## src/rtl/pc_jump_sequencer_if.sv

```systemverilog
// Jump request channel between the jump-decision logic (master) and the
// program counter sequencer (slave).
// Optional macro PC_RETURN_STACK_EN adds the call/return qualifiers.
//
// Handshake: the master raises jump_req with a stable jump_target (and
// call/ret qualifiers) and holds them until it samples jump_ack=1 on a
// clock edge; jump_ack is combinational and is high only in the cycle the
// slave takes the request, so a request still high afterwards is not
// accepted a second time.
interface pc_jump_sequencer_if #(
    parameter int PC_WIDTH = 8
);
    logic                jump_req;
    logic [PC_WIDTH-1:0] jump_target;
    logic                jump_ack;
`ifdef PC_RETURN_STACK_EN
    logic                jump_call;
    logic                jump_ret;

    modport master (output jump_req, output jump_target, output jump_call,
                    output jump_ret, input jump_ack);
    modport slave  (input jump_req, input jump_target, input jump_call,
                    input jump_ret, output jump_ack);
`else
    modport master (output jump_req, output jump_target, input jump_ack);
    modport slave  (input jump_req, input jump_target, output jump_ack);
`endif
endinterface

```

## src/rtl/pc_jump_sequencer.sv

```systemverilog
// Program counter sequencer: advances the fetch address, takes jumps from
// the jump-decision logic with a one-cycle flush bubble, and supports
// halt/resume. state_dbg exposes the FSM state.
// Optional macro PC_RETURN_STACK_EN adds a circular return address stack
// (call pushes pc+STEP, ret pops the target) and a sticky ras_err flag.
module pc_jump_sequencer #(
    parameter int                  PC_WIDTH  = 8,
    parameter logic [PC_WIDTH-1:0] RESET_PC  = '0,
    parameter int                  STEP      = 1,
    parameter int                  RAS_DEPTH = 4
) (
    input  logic                clk,
    input  logic                reset,
    input  logic                en,
    input  logic                halt,
    input  logic                resume,
    pc_jump_sequencer_if.slave  jif,
    output logic [PC_WIDTH-1:0] pc,
    output logic                pc_valid,
`ifdef PC_RETURN_STACK_EN
    output logic                ras_err,
`endif
    output logic [1:0]          state_dbg
);
    typedef enum logic [1:0] {
        ST_RUN    = 2'd0,
        ST_FLUSH  = 2'd1,
        ST_HALTED = 2'd2
    } state_t;

    localparam logic [PC_WIDTH-1:0] STEP_W = PC_WIDTH'(STEP);

    state_t              state_q, state_d;
    logic [PC_WIDTH-1:0] pc_q, pc_d;
    logic [PC_WIDTH-1:0] jump_dest;
    logic                accept;

`ifdef PC_RETURN_STACK_EN
    localparam int PW = $clog2(RAS_DEPTH);
    localparam int CW = $clog2(RAS_DEPTH + 1);

    // ptr_q points at the top entry; cnt_q counts live entries (saturates,
    // so a push onto a full stack silently replaces the oldest slot).
    logic [PC_WIDTH-1:0] ras_q [RAS_DEPTH];
    logic [PW-1:0]       ptr_q, ptr_d, ptr_pop;
    logic [CW-1:0]       cnt_q, cnt_d, cnt_pop;
    logic                err_q, err_d;
    logic                push;
    logic                do_ret, do_call;

    assign do_ret  = accept && jif.jump_ret;
    assign do_call = accept && jif.jump_call;

    // Return redirects to the stacked address; an empty stack falls back to RESET_PC.
    always_comb begin
        jump_dest = jif.jump_target;
        if (jif.jump_ret) begin
            jump_dest = (cnt_q != '0) ? ras_q[ptr_q] : RESET_PC;
        end
    end

    // Stack pointer update: pop first, then push, so call+ret replaces the top.
    always_comb begin
        ptr_pop = ptr_q;
        cnt_pop = cnt_q;
        err_d   = err_q;
        push    = 1'b0;
        if (do_ret) begin
            if (cnt_q != '0) begin
                ptr_pop = ptr_q - PW'(1);
                cnt_pop = cnt_q - CW'(1);
            end else begin
                err_d = 1'b1;
            end
        end
        ptr_d = ptr_pop;
        cnt_d = cnt_pop;
        if (do_call) begin
            push  = 1'b1;
            ptr_d = ptr_pop + PW'(1);
            cnt_d = (cnt_pop == CW'(RAS_DEPTH)) ? cnt_pop : cnt_pop + CW'(1);
        end
    end

    // Stack storage, pointer, count and sticky error flag.
    always_ff @(posedge clk or posedge reset) begin
        if (reset) begin
            ptr_q <= '0;
            cnt_q <= '0;
            err_q <= 1'b0;
            for (int i = 0; i < RAS_DEPTH; i++) begin
                ras_q[i] <= '0;
            end
        end else begin
            ptr_q <= ptr_d;
            cnt_q <= cnt_d;
            err_q <= err_d;
            if (push) begin
                ras_q[ptr_d] <= pc_q + STEP_W;
            end
        end
    end

    assign ras_err = err_q;
`else
    assign jump_dest = jif.jump_target;
`endif

    // Next state / next pc: in RUN, halt beats jump beats advance.
    always_comb begin
        state_d = state_q;
        pc_d    = pc_q;
        accept  = 1'b0;
        case (state_q)
            ST_RUN: begin
                if (halt) begin
                    state_d = ST_HALTED;
                end else if (jif.jump_req) begin
                    accept  = 1'b1;
                    pc_d    = jump_dest;
                    state_d = ST_FLUSH;
                end else if (en) begin
                    pc_d = pc_q + STEP_W;
                end
            end
            ST_FLUSH: begin
                state_d = halt ? ST_HALTED : ST_RUN;
            end
            ST_HALTED: begin
                if (resume && !halt) begin
                    state_d = ST_RUN;
                end
            end
            default: begin
                state_d = ST_FLUSH;
            end
        endcase
    end

    // State and pc registers; reset parks in FLUSH so the first cycle is a bubble.
    always_ff @(posedge clk or posedge reset) begin
        if (reset) begin
            state_q <= ST_FLUSH;
            pc_q    <= RESET_PC;
        end else begin
            state_q <= state_d;
            pc_q    <= pc_d;
        end
    end

    assign jif.jump_ack = accept;
    assign pc           = pc_q;
    assign pc_valid     = (state_q == ST_RUN);
    assign state_dbg    = state_q;

endmodule

```

## src/flat_wrapper.sv

```systemverilog
// flat-port wrapper written by rule: the top's interface ports become plain ports
module pc_jump_sequencer_flat 
#(
    parameter int                  PC_WIDTH  = 8,
    parameter logic [PC_WIDTH-1:0] RESET_PC  = '0,
    parameter int                  STEP      = 1,
    parameter int                  RAS_DEPTH = 4
)
  (clk, reset, en, halt, resume, pc, pc_valid, state_dbg, jif_jump_req, jif_jump_target, jif_jump_ack);
  pc_jump_sequencer_if #(.PC_WIDTH(PC_WIDTH)) jif_i ();
  input  logic clk;
  input  logic reset;
  input  logic en;
  input  logic halt;
  input  logic resume;
  output logic [PC_WIDTH-1:0] pc;
  output logic pc_valid;
  output logic [1:0] state_dbg;
  input wire logic [$bits(jif_i.jump_req)-1:0] jif_jump_req;
  input wire logic [$bits(jif_i.jump_target)-1:0] jif_jump_target;
  output wire logic [$bits(jif_i.jump_ack)-1:0] jif_jump_ack;
  assign jif_i.jump_req = jif_jump_req;
  assign jif_i.jump_target = jif_jump_target;
  assign jif_jump_ack = jif_i.jump_ack;
  pc_jump_sequencer #(.PC_WIDTH(PC_WIDTH), .RESET_PC(RESET_PC), .STEP(STEP), .RAS_DEPTH(RAS_DEPTH)) u_core (.clk(clk), .reset(reset), .en(en), .halt(halt), .resume(resume), .jif(jif_i), .pc(pc), .pc_valid(pc_valid), .state_dbg(state_dbg));
endmodule
```

## config.mk

```make
export PLATFORM = asap7
export DESIGN_NAME = pc_jump_sequencer_flat
export DESIGN_NICKNAME = d
export VERILOG_FILES = /design/src/rtl/pc_jump_sequencer_if.sv /design/src/rtl/pc_jump_sequencer.sv /design/src/flat_wrapper.sv
export SDC_FILE = /design/constraint.sdc
export NUM_CORES = 1
export LEC_CHECK = 0
export ABC_AREA = 1
export BUFFER_PORTS_ARGS = -buffer_cell BUFx2_ASAP7_75t_R
export CAP_MARGIN = 15
export CORE_UTILIZATION = 45
export CORNER = TC
export CTS_BUF_LIST = BUFx8_ASAP7_75t_R
export DETAILED_ROUTE_END_ITERATION = 8
export PLACE_DENSITY = 0.72
export SLEW_MARGIN = 20
export SYNTH_ARGS = -nofsm -noshare
export SYNTH_HDL_FRONTEND = slang
export SYNTH_SLANG_ARGS = --single-unit
```

## constraint.sdc

```tcl
# times in ps, capacitances in fF
create_clock -name clk -period 450 [get_ports clk]
set_clock_uncertainty 5 [all_clocks]
set_input_delay 67.5 -clock clk [delete_from_list [all_inputs] [get_ports clk]]
set_output_delay 67.5 -clock clk [all_outputs]
set_load 5 [all_outputs]
```

==> flow_summary.yaml, run 1 <==
die:
  die_w_um: 6.98
  start_util: 0.466
  die_area_um2: 48.7
  row_count: 18
  die_h_um: 6.98
  io_pins: 26
  coreArea_um2: 23.9
worst_setup_path:
  worstSetupStartpointType: "flip-flop"
  r2r.worst_path.cells: 5
  cp.arrival_ps: 196
  critPathKind: "reg2out"
  endpoint_kind: "primary output"
  critPathRequiredTime_ps: 378
  critPathMaxFanout: 4
sta:
  fmax_mhz: 3720
  worst_slack_ps: 181
  finalHoldWorstSlack_ps: 41.1
  hold_violations: 0
  fin_setup_tns_ps: 0
  relSlewSlack: 0.704
  worstMarginPinSlew_ps: 94.8
  finalSetupViolCount: 0
  rsz0062_at_grt: "false"
  min_period_ps: 269
  timing.final.max_slew_violations: 0
  finalCritPeriodShare: 0.597
synthesis:
  postSynthRegisterBits: 10
  synth_seq_area_share: 0.340
  netlist_instances: 86
  avgSynthCellArea_um2: 0.130
  yosysUniqueCellTypes: 23
  syn_area_um2: 11.1
  synth-warning-count: 1
min_path:
  min_path_type: "in2async"
clocking:
  cts_setup_buffers: 0
  clk_latency_ps: 42
  cts.path.max_buffers: 2
  cts_buffers: 3
  cts_tree: "done"
  cts_resized: 0
  clock_sinks: 10
  clockRootBuffer: "BUFx8"
  cts_hold_buffers: 0
  cts_max_level: 1
  clkTransAtPathRegs_ps: 12
placement:
  dp_cells: 154
  dp_slack_ps: 174
  hpwl_um: 168
  gp_congestion: 0.475
  io_buffers: 25
  placed_area_um2: 14.1
finish:
  mostFrequentLayoutCell: "BUFx2"
  area_growth_pct: 32.5
  stdcell_area_um2: 14.8
  final_cell_mix: "BUFx2, INVx1, OAI21x1, DFFASRHQNx1, TIEHIx1"
  n_antenna_cell: 0
  fill_cells: 142
  nNetsFinal: 137
  drive_gt1_frac: 0.377
  stdcell_count: 158
  fin_util: 0.618
detailed_routing:
  first_pass_iters: 2
  route.vias.total: 831
  route.detailed.drc: 0
  wl_per_cell_um: 1.30
  detail-route-antenna-nets: 0
  initialDrtViolationCount: 25
  dr_wl_m4_um: 14
  finalWirelength_um: 206
  m3_length_um: 93
  viasPerCell: 5.26
  m2_length_um: 83
global_route:
  gr-total-overflow: 0
  grt_max_degree: 12
  grt_usage: 0.0577
  grt_pass1_vias: 833
  grt_pass1_wl_um: 360
power:
  p_leak_nw: 9.75
  total_power_mw: 0.227
  peakVddDrop_v: 0.00470
  powerDensity_nw_per_um2: 15400
run:
  cap_violations: 0
outcome:
  status: "finished, final reports clean"
==> cells in the mapped netlist <==
master        n  area [um2]
DFFASRHQNx1  10        3.79
INVx2         1      0.0583
NOR2x2        1       0.146
TIEHIx1       1      0.0437
AND2x4        1       0.146
INVx1        15       0.656
NOR2x1        8       0.700
XOR2x2        3       0.481
NAND2x2       3       0.437
BUFx12f       1       0.262
OAI22x1       2       0.292
AND3x4        1       0.204
NAND2x1       5       0.437
AND3x1        2       0.175
OA21x2        1       0.102
INVx4         1      0.0875
AO21x2        2       0.204
AND2x2        2       0.175
BUFx3         1      0.0875
OAI21x1      10        1.17
AO21x1        8       0.700
OR2x2         1      0.0875
AOI21x1       6       0.700
==> worst max-delay path: stages (launching register included) <==
cell and delay [ps]:
DFFASRHQNx1 68, AND2x4 28, AND3x1 27, BUFx2 30
==> where the power goes <==
part	internal, mW	leakage, nW	switching, mW	total [mW]
clock	0.0299	0.955	0.0105	0.0405
sequential	0.0446	1.72	0.0193	0.0639
combinational	0.0508	7.08	0.0719	0.123
total	0.125	9.75	0.102	0.227
==> layout make-up <==
cell class	count	area (um2)	area share
tap	36	1.05	0.0711
sequential	10	3.79	0.257
tie	10	0.437	0.0296
inverter	17	0.802	0.0543
timing repair buffer	25	1.82	0.124
multi-input combinational	56	6.15	0.417
clock buffer	4	0.700	0.0474
==> metal layers <==
metal / global-route usage / share of wire
M2: 0.126 / 0.40
M3: 0.103 / 0.45
M4: 0.0204 / 0.068
M5: 0.0365 / 0.073
M6: 0 / 0
M7: 0 / 0
==> state kept, by name, indices dropped and copies added (netlist names) <==
name	flops
u_core.state_dbg	2
u_core.pc	8
==> logic make-up after synthesis <==
kind of cell              after synthesis  share of synthesized area
AOI/OAI and AO/OA                      29                      0.284
and+or+nand+nor                        24                      0.225
buffers and inverters                  19                      0.103
DFF                                    10                      0.340
xor gates and xnor gates                3                     0.0432
other                                   1                    0.00393
==> final timing paths <==
path / start / to / slack, ps
min: reset / u_core.pc[2]$_DFFE_PP0P_ / 41
max: u_core.state_dbg[1]$_DFFE_PP0P_ / jif_jump_ack / 181
min reg2reg: u_core.pc[3]$_DFFE_PP0P_ / u_core.pc[3]$_DFFE_PP0P_ / 69
max reg2reg: u_core.state_dbg[1]$_DFFE_PP0P_ / u_core.pc[4]$_DFFE_PP0P_ / 234
max in group asynchronous: reset / u_core.state_dbg[0]$_DFFE_PP1P_ / 352
min in group clk: jif_jump_target[4] / u_core.pc[4]$_DFFE_PP0P_ / 44
Note: power is estimated with default switching activity, not from simulation.
==> run 2, diff against run 1 <==
--- a/config.mk
+++ b/config.mk
@@ -5,14 +5,14 @@
 export SDC_FILE = /design/constraint.sdc
 export NUM_CORES = 1
 export LEC_CHECK = 0
-export ABC_AREA = 1
+export ABC_AREA = 0
 export BUFFER_PORTS_ARGS = -buffer_cell BUFx2_ASAP7_75t_R
 export CAP_MARGIN = 15
 export CORE_UTILIZATION = 45
 export CORNER = TC
 export CTS_BUF_LIST = BUFx8_ASAP7_75t_R
 export DETAILED_ROUTE_END_ITERATION = 8
-export PLACE_DENSITY = 0.72
+export PLACE_DENSITY = 0.76
 export SLEW_MARGIN = 20
 export SYNTH_ARGS = -nofsm -noshare
 export SYNTH_HDL_FRONTEND = slang
==> constraint.sdc (replaced) <==
# times in ps, capacitances in fF
create_clock -name clk -period 230 [get_ports clk]
set_clock_uncertainty 5 [all_clocks]
set_input_delay 34.5 -clock clk [delete_from_list [all_inputs] [get_ports clk]]
set_output_delay 34.5 -clock clk [all_outputs]
set_load 5 [all_outputs]
==> run 2 against run 1 <==
Critical path depth increased by 1. Wire length grew 5.8%. First-iteration DRC count fell by 68%. Worst setup slack got worse by 180 ps. Via count grew 8.2%. Synthesized cell count shrank 5.8%. Register-to-register slack lost 230 ps. Non-clock buffer count up 12. Flip-flop and latch count unchanged. Power is 47% higher. Count of clock-buffer cells in the layout fell by 1. Critical endpoint unchanged. Highest routed layer unchanged.
==> flow_summary.yaml, run 2 <==
sta:
  worstMarginPinSlew_ps: 89.8
  fin_setup_tns_ps: 0
  min_period_ps: 228
  timing.final.max_slew_violations: 0
  finalSetupViolCount: 0
  finalHoldWorstSlack_ps: 6.51
  hold_violations: 0
  worst_slack_ps: 1.51
  relSlewSlack: 0.719
  rsz0062_at_grt: "true"
  fmax_mhz: 4380
  finalCritPeriodShare: 0.993
die:
  die_h_um: 6.67
  die_area_um2: 44.5
  coreArea_um2: 19.8
  die_w_um: 6.67
  io_pins: 26
  row_count: 16
  start_util: 0.495
finish:
  drive_gt1_frac: 0.398
  largest_reg_flops: 8
  seqCellArea_um2: 3.79
  mostFrequentLayoutCell: "BUFx2"
  final_cell_mix: "BUFx2, INVx1, BUFx3"
  n_antenna_cell: 0
  stdcell_count: 160
  stdcell_area_um2: 14.5
  nNetsFinal: 144
  fin_util: 0.731
  area_growth_pct: 47.7
  fill_cells: 104
  multi_input_area_um2: 5.00
synthesis:
  synth_seq_area_share: 0.386
  synthArstFlopShare: 1.00
  synth_area_leaders: "DFFASRHQNx1, INVx1, NOR2x1, OA21x2, AO21x1"
  synth_commonest_cells: "INVx1, DFFASRHQNx1, NOR2x1"
  synth_top_area_frac: 0.386
  yosysUniqueCellTypes: 23
  netlist_instances: 81
  yosys.area.top_type: "DFFASRHQNx1"
  avgSynthCellArea_um2: 0.121
  ys.flop_type: "DFFASRHQNx1"
  postSynthRegisterBits: 10
  yosysMostFrequentCell: "INVx1"
  synth-warning-count: 1
  syn_area_um2: 9.81
clocking:
  cts_hold_buffers: 0
  clk_latency_ps: 42
  clock_sinks: 10
  cts.path.max_buffers: 2
  clockRootBuffer: "BUFx8"
  cts_max_level: 1
  clkTransAtPathRegs_ps: 11
  cts_buffers: 3
  cts_tree: "done"
power:
  powerDensity_nw_per_um2: 23000
  p_leak_nw: 10.5
  total_power_mw: 0.333
  peakVddDrop_v: 0.00720
global_route:
  grt.busiest_layer: "M2"
  grt_max_degree: 11
  grt_usage: 0.0657
  grt_pass1_wl_um: 368
  grtUsagem3: 0.120
  grt.m4_usage: 0.0282
  use_m2: 0.147
  gr-total-overflow: 0
  grt_pass1_vias: 901
detailed_routing:
  detail-route-antenna-nets: 0
  first_pass_iters: 2
  wl_per_cell_um: 1.36
  route.vias.total: 899
  viasPerCell: 5.62
  initialDrtViolationCount: 8
  route.detailed.drc: 0
  finalWirelength_um: 218
worst_setup_path:
  endpoint_kind: "primary output"
  cp.arrival_ps: 189
  critPathKind: "reg2out"
  critPathMaxFanout: 2
  critPathRequiredTime_ps: 191
  r2r.worst_path.cells: 4
  worstSetupStartpointType: "flip-flop"
run:
  cap_violations: 0
placement:
  dp_slack_ps: 5.08
  io_buffers: 25
  gp_congestion: 0.484
  hpwl_um: 181
  placed_area_um2: 13.7
  dp_cells: 155
outcome:
  status: "finished, final reports clean"
min_path:
  min_path_type: "in2async"
==> run 2: what timing repair did <==
item                       in CTS  in global routing
setup endpoints to repair       1                  2
pin swaps                       2                  2
setup buffers                   2                  0
gates resized for setup         3                  2
hold endpoints to repair        0                  0
==> run 2: cell type report <==
type	count	share of cell area
Tap cell	32	0.0644
Clock buffer	3	0.0362
Inverter	19	0.0584
Tie cell	10	0.0302
Sequential cell	10	0.262
Timing Repair Buffer	37	0.204
Multi-Input combinational cell	49	0.345
==> run 2: routing by layer <==
layer,share of wire,wire length [um]
M7,0,0
M6,0,0
M5,0.064,14
M4,0.11,23
M3,0.46,101
M2,0.36,79
==> run 2: worst paths after layout <==
check                                           startpoint                              end  slack, ps
setup / recovery           u_core.state_dbg[0]$_DFFE_PP1P_                     jif_jump_ack          2
min in group clk                        jif_jump_target[3]         u_core.pc[3]$_DFFE_PP0P_         11
max in group asynchronous                            reset  u_core.state_dbg[0]$_DFFE_PP1P_        167
hold / removal                                       reset         u_core.pc[6]$_DFFE_PP0P_          7
setup reg to reg                  u_core.pc[2]$_DFFE_PP0P_         u_core.pc[7]$_DFFE_PP0P_          7
hold reg to reg                   u_core.pc[5]$_DFFE_PP0P_         u_core.pc[5]$_DFFE_PP0P_         66
==> run 2: worst max-delay path, cell delays in order (launching register included) <==
cell and delay [ps]:
DFFASRHQNx1 62, NAND2x1 25, NOR2x1 16, AND2x2 24
BUFx6f 20
==> run 2: kinds of logic (layout without fill, tap and decap cells) <==
family	count (synthesis)	after routing	synth area share
buf+inv	21	59	0.0996
other cells	1	10	0.00446
simple gates	25	25	0.236
compound gates	24	24	0.273
flops	10	10	0.386
==> run 2: report_power, final <==
group / internal, mW / switching [mW]
sequential: 0.0772 / 0.0177
clock: 0.0441 / 0.0175
combinational: 0.0768 / 0.100
==> run 3, diff against run 2 <==
--- a/config.mk
+++ b/config.mk
@@ -10,9 +10,10 @@
 export CAP_MARGIN = 15
 export CORE_UTILIZATION = 45
 export CORNER = TC
-export CTS_BUF_LIST = BUFx8_ASAP7_75t_R
+export CTS_BUF_LIST = BUFx4_ASAP7_75t_R BUFx8_ASAP7_75t_R BUFx16f_ASAP7_75t_R
 export DETAILED_ROUTE_END_ITERATION = 8
 export PLACE_DENSITY = 0.76
+export RECOVER_POWER = 25
 export SLEW_MARGIN = 20
 export SYNTH_ARGS = -nofsm -noshare
 export SYNTH_HDL_FRONTEND = slang
==> run 3 against run 2 <==
Sequential power is essentially flat. Global-route usage is 0.19 points higher. Power fell by 6.2%. Utilization fell by 0.81 points. Combinational power about the same. Largest power group unchanged. Non-clock buffer count unchanged. Cell area shrank 1.1%. Via count rose by 0.67%. Die area stayed put. Flip-flop and latch count unchanged. The run now ends with negative setup slack unresolved. Worst setup slack lost 5.9 ps.
==> flow_summary.yaml, run 3 (synthesis gave the netlist of run 2 again) <==
sta:
  worst_slack_ps: -4.38
  rsz0062_at_grt: "true"
  fmax_mhz: 4270
  finalSetupViolCount: 1
  relSlewSlack: 0.722
  hold_violations: 0
  worstMarginPinSlew_ps: 88.9
  finalCritPeriodShare: 1.02
  min_period_ps: 234
  timing.final.max_slew_violations: 0
finish:
  largest_reg_flops: 8
  mostFrequentLayoutCell: "BUFx2"
  final_cell_mix: "BUFx2, INVx1, BUFx3"
  stdcell_count: 160
  area_growth_pct: 46.1
  n_antenna_cell: 0
  fin_util: 0.723
  fill_cells: 105
  nNetsFinal: 144
  drive_gt1_frac: 0.398
detailed_routing:
  detail-route-antenna-nets: 0
  initialDrtViolationCount: 14
  first_pass_iters: 2
  wl_per_cell_um: 1.37
  route.vias.total: 905
  viasPerCell: 5.66
  finalWirelength_um: 219
  route.detailed.drc: 0
global_route:
  grt_pass1_wl_um: 375
  grt_usage: 0.0675
  gr-total-overflow: 0
  grt_pass1_vias: 904
  grt_max_degree: 11
min_path:
  min_path_type: "in2async"
clocking:
  cts_hold_buffers: 0
  cts_tree: "done"
  cts.path.max_buffers: 2
  cts_max_level: 1
  clkTransAtPathRegs_ps: 14
  clockRootBuffer: "BUFx4"
  clock_sinks: 10
  cts_buffers: 3
  clk_latency_ps: 46
worst_setup_path:
  cp.arrival_ps: 195
  critPathRequiredTime_ps: 191
  endpoint_kind: "primary output"
  critPathKind: "reg2out"
  critPathMaxFanout: 2
  worstSetupStartpointType: "flip-flop"
outcome:
  violations: "negative setup slack"
  status: "finished, violations left"
run:
  cap_violations: 0
power:
  powerDensity_nw_per_um2: 21800
  p_leak_nw: 10.3
  peakVddDrop_v: 0.00690
placement:
  hpwl_um: 181
  io_buffers: 25
  dp_cells: 155
  gp_congestion: 0.484
die:
  die_w_um: 6.67
  row_count: 16
  coreArea_um2: 19.8
  die_area_um2: 44.5
  start_util: 0.495
  io_pins: 26
  die_h_um: 6.67
run 3: cell count changes in the layout (fill, tap and decap cells not counted):
cell,previous run,this run
BUFx3,13,12
BUFx4,0,3
BUFx6f,1,2
BUFx8,3,0
run 3: layer usage:
layer  routed length, um  global-route usage  vias up
M1                     -                   -      361
M7                     0                   0        -
M2                    77               0.151      459
M3                   101               0.122       65
M4                    24              0.0291       20
M5                    15              0.0328        0
M6                     0                   0        0
run 3: what timing repair did:
action | in CTS | in global routing
setup endpoints to repair | 1 | 2
endpoints found under the hold margin | 0 | 0
setup buffers | 2 | 0
gates resized for setup | 4 | 3
pin swaps | 2 | 2
run 3: power breakdown:
| group | internal [mW] | switching (mW) |
|---|---|---|
| sequential | 0.0770 | 0.0178 |
| combinational | 0.0780 | 0.100 |
| clock | 0.0234 | 0.0161 |
| total | 0.178 | 0.134 |
run 3: final cells by class:
class	instances	area (um2)	area share
sequential	10	3.79	0.264
timing repair buffer	37	3.02	0.211
tap	32	0.933	0.0651
inverter	19	0.846	0.0590
clock buffer	3	0.306	0.0214
tie	10	0.437	0.0305
multi-input combinational	49	5.00	0.349
run 3: worst max-delay path, cell delays in order (launching register included):
cell	delay (ps)
DFFASRHQNx1	63
NAND2x1	24
NOR2x1	16
AND2x2	24
BUFx6f	20
run 3: per-stage QoR:
step	setup TNS [ps]	power [mW]	setup slack [ps]	instance area [um2]	hold slack, ps
2_1_floorplan	-6.51	0.207	-3.27	10.2	29.7
3_3_place_gp	0	0.268	5.38	13.7	51.9
3_5_place_dp	0	0.269	5.08	13.7	52.6
4_1_cts	-6.11	0.312	-6.11	14.3	1.34
5_1_grt	-14.7	0.324	-11.7	14.3	3.39
6_report	-4.38	0.313	-4.38	14.3	0.716
run 3: path summary, 6_finish.rpt:
| check | from | end | slack, ps | depth (start not counted) |
|---|---|---|---|---|
| min in group clk | jif_jump_target[3] | u_core.pc[3]$_DFFE_PP0P_ | 5 | 3 |
| max | u_core.state_dbg[0]$_DFFE_PP1P_ | jif_jump_ack | -4 | 4 |
| min | reset | u_core.pc[6]$_DFFE_PP0P_ | 0.7 | 2 |
| max in group asynchronous | reset | u_core.state_dbg[0]$_DFFE_PP1P_ | 173 | 2 |
| max reg2reg | u_core.pc[2]$_DFFE_PP0P_ | u_core.pc[7]$_DFFE_PP0P_ | 6 | 4 |
| min reg2reg | u_core.pc[5]$_DFFE_PP0P_ | u_core.pc[5]$_DFFE_PP0P_ | 67 | 1 |
